### src/rtl/mem_pkg.sv
// Shared constants and types for the MEM-stage data RAM responder and its
// posted write queue.
package mem_pkg;

  localparam int DEPTH      = 32;
  localparam int WQ_DEPTH   = 4;
  localparam int STARVE_MAX = 4;

  localparam int AW = $clog2(DEPTH);
  localparam int QW = $clog2(WQ_DEPTH);
  localparam int CW = $clog2(WQ_DEPTH + 1);
  localparam int SW = $clog2(STARVE_MAX + 1);

  typedef struct packed {
    logic [AW-1:0] adr;
    logic [31:0]   data;
  } wq_entry_t;

  function automatic logic [AW-1:0] word_idx(input logic [31:0] adr);
    return adr[AW-1:0];
  endfunction

endpackage

### src/rtl/data_ram_resp_if.sv
// Store/load bus between the MEM stage and the data RAM responder, plus the
// read-only view of the committed array.
interface data_ram_resp_if;
  import mem_pkg::*;

  logic        wr_en;
  logic [31:0] wr_adr;
  logic [31:0] wr_data;
  logic        wr_stall;
  logic        wr_drop;
  logic        rd_en;
  logic [31:0] rd_adr;
  logic        rd_ready;
  logic        rd_valid;
  logic [31:0] rd_data;
  logic        wq_empty;
  logic [31:0] ram_out [0:DEPTH-1];

  modport slave (
    input  wr_en, wr_adr, wr_data, rd_en, rd_adr,
    output wr_stall, wr_drop, rd_ready, rd_valid, rd_data, wq_empty, ram_out
  );

  modport master (
    output wr_en, wr_adr, wr_data, rd_en, rd_adr,
    input  wr_stall, wr_drop, rd_ready, rd_valid, rd_data, wq_empty, ram_out
  );

endinterface

### src/rtl/data_wq.sv
// Posted write queue: circular FIFO of pending stores with a combinational
// youngest-entry address match used for load forwarding.
module data_wq
  import mem_pkg::*;
(
  input  logic          clk,
  input  logic          rst,
  input  logic          i_push,
  input  wq_entry_t     i_push_entry,
  input  logic          i_pop,
  input  logic [AW-1:0] i_search_adr,
  output wq_entry_t     o_head,
  output logic          o_full,
  output logic          o_empty,
  output logic          o_hit,
  output logic [31:0]   o_hit_data
);

  wq_entry_t     r_mem [WQ_DEPTH];
  logic [QW-1:0] r_head;
  logic [QW-1:0] r_tail;
  logic [CW-1:0] r_count;

  logic [WQ_DEPTH-1:0] w_match;
  logic [QW-1:0]       w_slot [WQ_DEPTH];

  assign o_full  = (r_count == CW'(WQ_DEPTH));
  assign o_empty = (r_count == '0);
  assign o_head  = r_mem[r_head];

  // Slot gi holds the gi-th oldest entry; only the first r_count are live.
  for (genvar gi = 0; gi < WQ_DEPTH; gi++) begin : g_age
    assign w_slot[gi]  = r_head + QW'(gi);
    assign w_match[gi] = (CW'(gi) < r_count) && (r_mem[w_slot[gi]].adr == i_search_adr);
  end

  always_comb begin
    o_hit      = 1'b0;
    o_hit_data = '0;
    for (int i = 0; i < WQ_DEPTH; i++) begin
      if (w_match[i]) begin
        o_hit      = 1'b1;
        o_hit_data = r_mem[w_slot[i]].data;
      end
    end
  end

  always_ff @(posedge clk) begin
    if (rst) begin
      r_head  <= '0;
      r_tail  <= '0;
      r_count <= '0;
    end else begin
      if (i_push) begin
        r_mem[r_tail] <= i_push_entry;
        r_tail        <= r_tail + 1'b1;
      end
      if (i_pop) begin
        r_head <= r_head + 1'b1;
      end
      case ({i_push, i_pop})
        2'b10:   r_count <= r_count + 1'b1;
        2'b01:   r_count <= r_count - 1'b1;
        default: r_count <= r_count;
      endcase
    end
  end

endmodule

### src/rtl/data_ram_resp.sv
// MEM-stage data RAM responder: posted stores drain into a single-port array,
// loads win arbitration until a starved queue forces a drain.
module data_ram_resp
  import mem_pkg::*;
(
  input  logic            clk,
  input  logic            rst,
  data_ram_resp_if.slave  bus
);

  logic [31:0]   r_ram [DEPTH];
  logic [31:0]   r_rd_data;
  logic          r_rd_valid;
  logic          r_wr_drop;
  logic [SW-1:0] r_starve;

  logic [AW-1:0] w_wr_idx;
  logic [AW-1:0] w_rd_idx;
  logic          w_full;
  logic          w_empty;
  logic          w_hit;
  logic [31:0]   w_hit_data;
  wq_entry_t     w_head;
  wq_entry_t     w_push_entry;
  logic          w_wr_accept;
  logic          w_force;
  logic          w_rd_accept;
  logic          w_drain;
  logic [31:0]   w_rd_fwd;
  logic [SW-1:0] w_starve_next;
  logic          w_unused;

  assign w_wr_idx     = word_idx(bus.wr_adr);
  assign w_rd_idx     = word_idx(bus.rd_adr);
  assign w_unused     = ^{bus.wr_adr[31:AW], bus.rd_adr[31:AW]};
  assign w_push_entry = '{adr: w_wr_idx, data: bus.wr_data};

  // Full is judged on the registered count, so a drain in the same cycle
  // never makes room for a store.
  assign w_wr_accept = bus.wr_en && !w_full;
  assign w_force     = !w_empty && (r_starve == SW'(STARVE_MAX));
  assign w_rd_accept = bus.rd_en && !w_force;
  assign w_drain     = !w_empty && (w_force || !bus.rd_en);

  data_wq u_wq (
    .clk          (clk),
    .rst          (rst),
    .i_push       (w_wr_accept),
    .i_push_entry (w_push_entry),
    .i_pop        (w_drain),
    .i_search_adr (w_rd_idx),
    .o_head       (w_head),
    .o_full       (w_full),
    .o_empty      (w_empty),
    .o_hit        (w_hit),
    .o_hit_data   (w_hit_data)
  );

  // Newest data wins: the store arriving this cycle, then the queue, then the array.
  always_comb begin
    w_rd_fwd = r_ram[w_rd_idx];
    if (w_wr_accept && (w_wr_idx == w_rd_idx)) begin
      w_rd_fwd = bus.wr_data;
    end else if (w_hit) begin
      w_rd_fwd = w_hit_data;
    end
  end

  always_comb begin
    w_starve_next = '0;
    if (!w_force && bus.rd_en && !w_empty) begin
      w_starve_next = (r_starve == SW'(STARVE_MAX)) ? r_starve : r_starve + 1'b1;
    end
  end

  always_ff @(posedge clk) begin
    if (rst) begin
      for (int i = 0; i < DEPTH; i++) begin
        r_ram[i] <= '0;
      end
      r_rd_data  <= '0;
      r_rd_valid <= 1'b0;
      r_wr_drop  <= 1'b0;
      r_starve   <= '0;
    end else begin
      if (w_drain) begin
        r_ram[w_head.adr] <= w_head.data;
      end
      r_rd_valid <= w_rd_accept;
      if (w_rd_accept) begin
        r_rd_data <= w_rd_fwd;
      end
      r_wr_drop <= bus.wr_en && w_full;
      r_starve  <= w_starve_next;
    end
  end

  assign bus.wr_stall = w_full;
  assign bus.wq_empty = w_empty;
  assign bus.rd_ready = !w_force;
  assign bus.rd_valid = r_rd_valid;
  assign bus.rd_data  = r_rd_data;
  assign bus.wr_drop  = r_wr_drop;

  for (genvar gi = 0; gi < DEPTH; gi++) begin : g_ram_out
    assign bus.ram_out[gi] = r_ram[gi];
  end

endmodule

### src/flat_wrapper.sv
// flat-port wrapper written by rule: the top's interface ports become plain ports
module data_ram_resp_flat import mem_pkg::*;
  (clk, rst, bus_wr_en, bus_wr_adr, bus_wr_data, bus_rd_en, bus_rd_adr, bus_wr_stall, bus_wr_drop, bus_rd_ready, bus_rd_valid, bus_rd_data, bus_wq_empty, bus_ram_out);
  data_ram_resp_if bus_i ();
  input  logic clk;
  input  logic rst;
  input wire logic [$bits(bus_i.wr_en)-1:0] bus_wr_en;
  input wire logic [$bits(bus_i.wr_adr)-1:0] bus_wr_adr;
  input wire logic [$bits(bus_i.wr_data)-1:0] bus_wr_data;
  input wire logic [$bits(bus_i.rd_en)-1:0] bus_rd_en;
  input wire logic [$bits(bus_i.rd_adr)-1:0] bus_rd_adr;
  output wire logic [$bits(bus_i.wr_stall)-1:0] bus_wr_stall;
  output wire logic [$bits(bus_i.wr_drop)-1:0] bus_wr_drop;
  output wire logic [$bits(bus_i.rd_ready)-1:0] bus_rd_ready;
  output wire logic [$bits(bus_i.rd_valid)-1:0] bus_rd_valid;
  output wire logic [$bits(bus_i.rd_data)-1:0] bus_rd_data;
  output wire logic [$bits(bus_i.wq_empty)-1:0] bus_wq_empty;
  output wire logic [$bits(bus_i.ram_out)-1:0] bus_ram_out;
  assign bus_i.wr_en = bus_wr_en;
  assign bus_i.wr_adr = bus_wr_adr;
  assign bus_i.wr_data = bus_wr_data;
  assign bus_i.rd_en = bus_rd_en;
  assign bus_i.rd_adr = bus_rd_adr;
  assign bus_wr_stall = bus_i.wr_stall;
  assign bus_wr_drop = bus_i.wr_drop;
  assign bus_rd_ready = bus_i.rd_ready;
  assign bus_rd_valid = bus_i.rd_valid;
  assign bus_rd_data = bus_i.rd_data;
  assign bus_wq_empty = bus_i.wq_empty;
  assign bus_ram_out = {>>{bus_i.ram_out}};
  data_ram_resp u_core (.clk(clk), .rst(rst), .bus(bus_i));
endmodule
### config.mk
export PLATFORM = ihp-sg13g2
export DESIGN_NAME = data_ram_resp_flat
export DESIGN_NICKNAME = d
export VERILOG_FILES = /design/src/rtl/mem_pkg.sv /design/src/rtl/data_ram_resp_if.sv /design/src/rtl/data_wq.sv /design/src/rtl/data_ram_resp.sv /design/src/flat_wrapper.sv
export SDC_FILE = /design/constraint.sdc
export NUM_CORES = 2
export LEC_CHECK = 0
export ABC_AREA = 1
export BUFFER_PORTS_ARGS = -buffer_cell sg13g2_buf_2
export CORE_MARGIN = 20
export CORE_UTILIZATION = 50
export DETAILED_ROUTE_END_ITERATION = 8
export PLACE_DENSITY = 0.82
export SYNTH_ARGS = -nofsm -noshare
export SYNTH_HDL_FRONTEND = slang
export SYNTH_HIERARCHICAL = 1
export SYNTH_SLANG_ARGS = --single-unit
### constraint.sdc
create_clock -name clk -period 1.8 [get_ports clk]
set_input_delay 0.09 -clock clk [delete_from_list [all_inputs] [get_ports clk]]
set_output_delay 0.09 -clock clk [all_outputs]
set_load 0.05 [all_outputs]
Yosys cells after proc, flatten, opt, wreduce, memory -nomap -nowiden
Memories as Yosys holds them, arrays and structs flattened. A register that Yosys moved wholly into a read port is not among the register bits.
Index checks and enable logic that the tools add are counted.
{ "classes": {"add_sub_neg": 7, "order_cmp": 4, "eq_ne": 9, "muxes": 24, "n_bitwise": 1, "n_reduce_logical": 20} }
{ "ops": {"columns": ["op", "n"], "rows": [
  ["32-bit two-way mux", 7],
  ["32-bit OR reduction", 1],
  ["5-bit == test", 5],
  ["1-bit two-way mux", 13],
  ["1-bit logical AND", 11],
  ["3-bit by 1-bit adder with 3-bit output (second input constant)", 2],
  ["3-bit == test (second input constant)", 2],
  ["1-bit by 3-bit less-than comparator with 1-bit output (first input constant)", 2],
  ["2-bit by 3-bit less-than comparator with 1-bit output (first input constant)", 2],
  ["3-bit one-hot mux with 2 select lines", 1],
  ["5-bit two-way mux", 1],
  ["2-bit by 1-bit adder with 2-bit output (second input constant)", 2],
  ["2-bit adder (second input constant)", 2],
  ["1-bit zero test", 4],
  ["2-bit two-way mux", 2],
  ["3-bit zero test", 1],
  ["3-bit by 1-bit subtractor with 3-bit output (second input constant)", 1],
  ["2-bit by 1-bit == test with 1-bit output (second input constant)", 1],
  ["2-bit == test (second input constant)", 1],
  ["2-bit nonzero test", 1],
  ["2-bit OR reduction", 1],
  ["1-bit logical OR", 1],
  ["1-bit inverter", 1]
]} }
{ "word_totals": {"register_bits": 44, "mem_bits_rw": 1172, "inputBits": 100, "output_inout_bits": 1061, "n_memories": 2} }
{ "mem_list": {"columns": ["memory", "depth", "word_bits", "rd", "rd_ports_with_merged_regs", "write_ports", "line", "source"], "rows": [
  ["u_core.r_ram", 32, 32, 33, 0, 32, "data_ram_resp.sv:11", "logic [31:0] r_ram [DEPTH];"],
  ["u_core.u_wq.r_mem", 4, 37, 4, 1, 1, "data_wq.sv:19", "wq_entry_t r_mem [WQ_DEPTH];"]
]} }

Logic depth before layout (Yosys ltp)
{ "depth": {"word_depth": 10, "ltp_mapped": 22, "ltp_nobuf": 17} }

Cells and area by module
Netlist, hierarchy kept.
{ "by_module_without_submodules": {"columns": ["module", "n_inst", "cells_per_inst", "area_each_um2", "seq_area_each_um2"], "rows": [
  ["data_ram_resp", 1, 6293, 107944.1, 51977.1],
  ["data_wq", 1, 1680, 20764.6, 7691.2]
]} }

Worst setup path before layout
OpenSTA, ideal clock, no wires.
{ "synth_path": {"path_kind": "register to register", "from": "reg u_core.u_wq.r_count[2]", "to": "reg u_core.u_wq.r_count[2]", "arrival_ns": 1.820, "required_ns": 1.677, "slack_ns": -0.143, "stages_incl_launch_ff": 17, "path_buffers": 4, "period_less_slack_ns": 1.943, "cell_sequence": "dfrbpq_1 > nor2_1 > nand2_1 > inv_1 > inv_1 > nand2_2 > and2_2 > buf_8 > buf_1 > buf_1 > nor2_1 > buf_1 > nor2_1 > inv_1 > o21ai_1 > o21ai_1 > a21oi_1"} }
{ "synth_between": {"elab_chain_cells": 7, "elab_cells_between_ends": 14, "cone_classes": "2 x add/sub; 3 x eq/ne; 1 x mux; 8 x reduce/logical"} }
{ "synth_lines": {"columns": ["item", "line", "source"], "rows": [
  ["start, declared", "data_wq.sv:22", "logic [CW-1:0] r_count;"],
  ["start signal, assigned", "data_wq.sv:62", "2'b10: r_count <= r_count + 1'b1;"],
  ["start signal, assigned", "data_wq.sv:63", "2'b01: r_count <= r_count - 1'b1;"],
  ["start signal, assigned", "data_wq.sv:64", "default: r_count <= r_count;"],
  ["3-bit zero test (*)", "data_wq.sv:28", "assign o_empty = (r_count == '0);"],
  ["via bus_wq_empty", "flat_wrapper.sv:17", "output wire logic [$bits(bus_i.wq_empty)-1:0] bus_wq_empty;"],
  ["1-bit zero test (*)", "data_ram_resp.sv:41, data_ram_resp.sv:43", null],
  ["1-bit logical AND", "data_ram_resp.sv:41", "assign w_force = !w_empty && (r_starve == SW'(STARVE_MAX));"],
  ["1-bit logical OR", "data_ram_resp.sv:43", "assign w_drain = !w_empty && (w_force || !bus.rd_en);"],
  ["1-bit logical AND (*)", "data_ram_resp.sv:43", null],
  ["via u_core.w_drain", "data_ram_resp.sv:28", "logic w_drain;"],
  ["2-bit by 1-bit == test with 1-bit output or 2-bit == test (tied branches)", "data_wq.sv:61", "case ({i_push, i_pop})"],
  ["3-bit one-hot mux with 2 select lines or 2-bit nonzero test (tied branches)", null, null]
]} }
Mark *: on every way through the listed nets, which the timed path passes. The rest lies on a longest branch.
A chain may end at the register's enable or synchronous reset.

Worst setup path after layout
{ "layout_path": {"from": "reg u_core.u_wq.r_head[0]", "to": "reg u_core.r_rd_data[17], in the netlist u_core/bus.rd_data[17]"} }
{ "layout_between": {"elab_chain_cells": 9, "elab_cells_between_ends": 18, "cone_classes": "3 x add/sub; 3 x eq/ne; 8 x mux; 3 x reduce/logical; 1 x memory"} }
{ "layout_lines": {"columns": ["item", "line", "source"], "rows": [
  ["start, declared", "data_wq.sv:20", "logic [QW-1:0] r_head;"],
  ["start signal, assigned", "data_wq.sv:59", "r_head <= r_head + 1'b1;"],
  ["2-bit by 1-bit adder with 2-bit output", "data_wq.sv:33", "assign w_slot[gi] = r_head + QW'(gi);"],
  ["memory read 4 x 37 bit (*)", null, null],
  ["5-bit == test", "data_wq.sv:34", "assign w_match[gi] = (CW'(gi) < r_count) && (r_mem[w_slot[gi]].adr == i_search_adr);"],
  ["1-bit logical AND", "data_wq.sv:34", null],
  ["1-bit two-way mux (2 in series)", "data_wq.sv:41", "if (w_match[i]) begin"],
  ["1-bit two-way mux (*)", "data_wq.sv:41", null],
  ["via u_core.w_hit", "data_ram_resp.sv:21", "logic w_hit;"],
  ["32-bit two-way mux (*)", "data_ram_resp.sv:64", "end else if (w_hit) begin"],
  ["32-bit two-way mux (*)", "data_ram_resp.sv:62", "if (w_wr_accept && (w_wr_idx == w_rd_idx)) begin"],
  ["end signal, assigned", "data_ram_resp.sv:91", "r_rd_data <= w_rd_fwd;"],
  ["end, declared", "data_ram_resp.sv:12", "logic [31:0] r_rd_data;"]
]} }
Marks and branches as above.

==> metrics.csv <==
stage;metric;value;unit
timing;final worst path period share;114.8;%
placement;routability congestion estimate from global placement;0.6915;
layout;leading cell types in the layout, fill and taps excluded;buf_2, o21ai_1, tiehi;
critical_path;startpoint of the most critical register-to-register path;u_core/u_wq/r_head[0];
clock_network;CTS tree;done;
global_routing;combined global-route utilization of all metal layers;18.99;%
timing;worst hold slack across all endpoints;0.2090;ns
timing;setup repair after global routing missed its margin;yes;
layout;most common cell after layout, fill and taps aside;buf_2;
die;die outline height;547.4;um
detailed_routing;Initial DRC Count;7619;
timing;final critical delay including setup and external delays;2.067;ns
critical_path;worst path cell trace;buf_8, buf_2, nor2_2, a21oi_2, buf_1, nand2_1, nand2_1, xnor2_1, nand2_2, or2_1, nand3_1, inv_1, buf_8, buf_16, buf_1, buf_8, nand3_1, nand2_1, nand2_1, a21oi_1;
detailed_routing;average via count per standard cell;6.432;
layout;Register Area;59680;um2
timing;actual slew at the worst max-slew pin;0.4244;ns
critical_path;cells on worst reg2reg path;20;
layout;final instance area;165500;um2
critical_path;peak per-stage delay on the critical path;0.23;ns
pwr;total power of the final layout;88.61;mW
die;Die Footprint;299600;um2
synthesis;sequential cell area fraction in the yosys report;46.36;%
clock_network;clock root cell;buf_16;
detailed_routing;drt wl/cell;40.65;um
worst_hold_path;worst hold path endpoint;u_core/bus.wr_drop;
timing;final max-slew violation count;0;
global_routing;wire length of the first global-routing pass;630300;um
clock_network;number of buffers inserted during clock tree synthesis;202;
timing;Final Hold Viols;0;
critical_path;required arrival time at the worst endpoint;2.10;ns
timing;worst slew slack as a fraction of its limit;83.07;%
die;core area;254800;um2
critical_path;flop-to-flop setup slack;-0.27;ns
synthesis;main area contributors after synthesis;dfrbpq_1, o21ai_1, nand2_2, buf_16, nand2_1;
global_routing;number of antenna violations at the first check in global routing;1;
global_routing;largest net degree at the start of global routing;17;
die;starting utilization of the core area;50.51;%
synthesis;mapped cell area;128700;um2
synthesis;cell type with the highest aggregate area in the netlist;dfrbpq_1;
placement;placement-stage worst setup slack;-0.4973;ns
detailed_routing;antenna viol nets, final;0;
synthesis;average cell area after synthesis;16.14;um2
global_routing;vias in the first global route;68070;
worst_hold_path;count of cells along the worst hold path;3;
clock_network;clk slew on worst S/H paths;0.03;ns
outcome;violations in the final reports;max-fanout violations, negative setup slack;
layout;count of non-filler cells in the finished layout;11410;
layout;post-synthesis to final-layout area growth;28.57;%
synthesis;warning count from the yosys run;5;
timing;clock skew;0.02113;ns
timing;highest clock rate;0.4838;GHz
critical_path;maximum fanout count along the critical path;7;
critical_path;Slowest-stage cell, CP;dfrbpq_2;
die;total I/O pin count;1161;
pwr;power density normalized to cell area;535.5;nW/um2
flow_run;Maximum Capacitance Violations;0;
critical_path;Critical Path Source Type;flip-flop;
placement;placed wire-length estimate after detailed placement;375400;um
die;number of tapcells;0;
detailed_routing;final routed DRC violation total;0;
worst_hold_path;classification of the worst-slack hold path;in2reg;
critical_path;reg-to-reg critical path endpoint;u_core/bus.rd_data[17];
layout;share of cells above drive strength 1;31.25;%
synthesis;share of the synthesized area in the top cell type;46.36;%
placement;# placed instances;11130;
critical_path;CP Class;reg2reg;
outcome;outcome;finished with violations;
clock_network;Num Clock Sinks;1218;
die;FP Rows;133;
pwr;Peak supply drop;23450;uV
placement;Post-DP Area;153600;um2
layout;final-stage net count;11500;
clock_network;count of H-tree levels built during CTS;5;
critical_path;Arrival @ worst endpoint;2.37;ns
timing;max-fanout violation count;1;
detailed_routing;via count of the routed design;73370;
worst_hold_path;hold wc startpoint;bus_wr_en;
critical_path;crit path capture type;flip-flop;
layout;number of filler cells placed in the layout;11920;
clock_network;insertion delay of the later-clocked pin in the worst-skew pair;0.45;ns
layout;area used by multi-input combinational logic;52950;um2
detailed_routing;first-pass detailed-route iteration total;6;
synthesis;number of unique standard cell types used by synthesis;34;
pwr;Static Leakage;6985;nW
clock_network;clock buffer depth;4;
placement;total of buffers placed on input and output ports;1106;
layout;diode insertion count for antenna repair;0;
synthesis;top flip-flop cell by instance count after synthesis;dfrbpq_1;
detailed_routing;overall routed net length;463700;um
synthesis;post-synthesis sequential element count;1218;
critical_path;critical path's most frequent cell;nand2_1;
synthesis;post-synthesis cell count;7973;
global_routing;overall overflow remaining after global route;0;
die;Horiz. Die Dim;547.4;um
timing;setup ws final;-0.2669;ns
timing;Setup violations, final;32;
-- power by group --
part	internal, mW	switching (mW)
clock network	17.0	8.94
logic	7.95	14.1
registers	39.1	1.49
total	64.1	24.5
-- cell type report --
| class | count | share of cell area (%) |
|---|---|---|
| Clock inverter | 1 | 0.003289 |
| Multi-Input combinational cell | 5706 | 32.00 |
| Inverter | 284 | 0.9747 |
| Tie cell | 1218 | 5.342 |
| Timing Repair Buffer | 2770 | 19.86 |
| Sequential cell | 1218 | 36.06 |
| Clock buffer | 210 | 5.756 |
-- timing repair --
item / CTS / global route
pin swaps: 32 / 60
setup buffers: 22 / 27
gates cloned: 0 / 0
hold buffers: 39 / 1
setup endpoints to repair: 265 / 958
hold endpoints to repair: 185 / 2
resized for setup: 118 / 175
-- per-layer routing --
layer   vias up  GRT usage [%]  wire [um]
Metal1    32880              -          -
Metal2    34330          40.89     190800
Metal3     5841          30.84     207800
Metal4      314          4.869      59220
Metal5        -         0.6129       5933
-- how the worst max path moves through the flow --
stage,startpoint,to,slack [ns],cells past startpoint
2_1_floorplan,u_core/u_wq/r_head[0],u_core/bus.rd_data[26],-0.0006,20
3_3_place_gp,bus_rd_adr[0],u_core/bus.rd_data[11],-0.29,14
3_5_place_dp,bus_rd_adr[0],u_core/bus.rd_data[21],-0.50,16
4_1_cts,u_core/u_wq/r_head[0],u_core/bus.rd_data[11],-0.09,20
5_1_grt,u_core/u_wq/r_head[0],u_core/bus.rd_data[17],-0.39,20
6_report,u_core/u_wq/r_head[0],u_core/bus.rd_data[17],-0.27,20
-- logic make-up (layout without fill, tap and decap cells) --
kind of cell / Yosys count / after routing / share of synthesized area [%]
and+or+nand+nor: 3926 / 3926 / 27.48
other: 2 / 1218 / 0.01128
AOI/OAI and AO/OA: 1734 / 1734 / 12.49
muxes: 32 / 32 / 0.4511
xor gates and xnor gates: 14 / 14 / 0.1579
buffers and inverters: 1047 / 3265 / 13.05
DFF: 1218 / 1218 / 46.36
-- cell usage after synthesis, types with 2 or more instances --
| master | n |
|---|---|
| a21oi_1 | 276 |
| a21oi_2 | 52 |
| a22oi_1 | 33 |
| and2_1 | 3 |
| buf_1 | 265 |
| buf_16 | 192 |
| buf_2 | 138 |
| buf_4 | 71 |
| buf_8 | 97 |
| dfrbpq_1 | 1218 |
| inv_1 | 273 |
| inv_2 | 5 |
| inv_4 | 5 |
| mux2_1 | 32 |
| nand2_1 | 1158 |
| nand2_2 | 997 |
| nand2b_1 | 371 |
| nand3_1 | 717 |
| nand3b_1 | 154 |
| nor2_1 | 367 |
| nor2_2 | 10 |
| nor2b_1 | 36 |
| nor3_1 | 67 |
| nor3_2 | 9 |
| nor4_1 | 33 |
| o21ai_1 | 1373 |
| tiehi | 2 |
| xnor2_1 | 13 |
-- flip-flops by register name, summed over array words and instances (netlist names), named ones only --
name and count:
u_core/bus.rd_valid 1, u_core/u_wq/r_head 2, u_core/u_wq/r_mem 148, u_core/r_starve 3, u_core/bus.wr_drop 1, u_core/u_wq/r_count 3
u_core/r_ram 1024, u_core/bus.rd_data 32, u_core/u_wq/r_tail 2
-- metrics by stage --
stage | util [%] | setup TNS (ns)
finish | 64.94 | -6.620
global route | 64.94 | -11.59
CTS | 64.52 | -1.087
detailed placement | 60.29 | -30.17
global placement | 60.27 | -9.509
floorplan | - | -0.001717
-- worst max-delay path: cells and delay by family, from the launching register on --
| kind | cells | cell delay [ns] |
|---|---|---|
| flops | 1 | 0.23 |
| xor+xnor | 1 | 0.09 |
| simple gates | 9 | 0.73 |
| buf+inv | 8 | 0.72 |
| compound gates | 2 | 0.17 |
No activity file was read; power rests on OpenSTA's default activity.
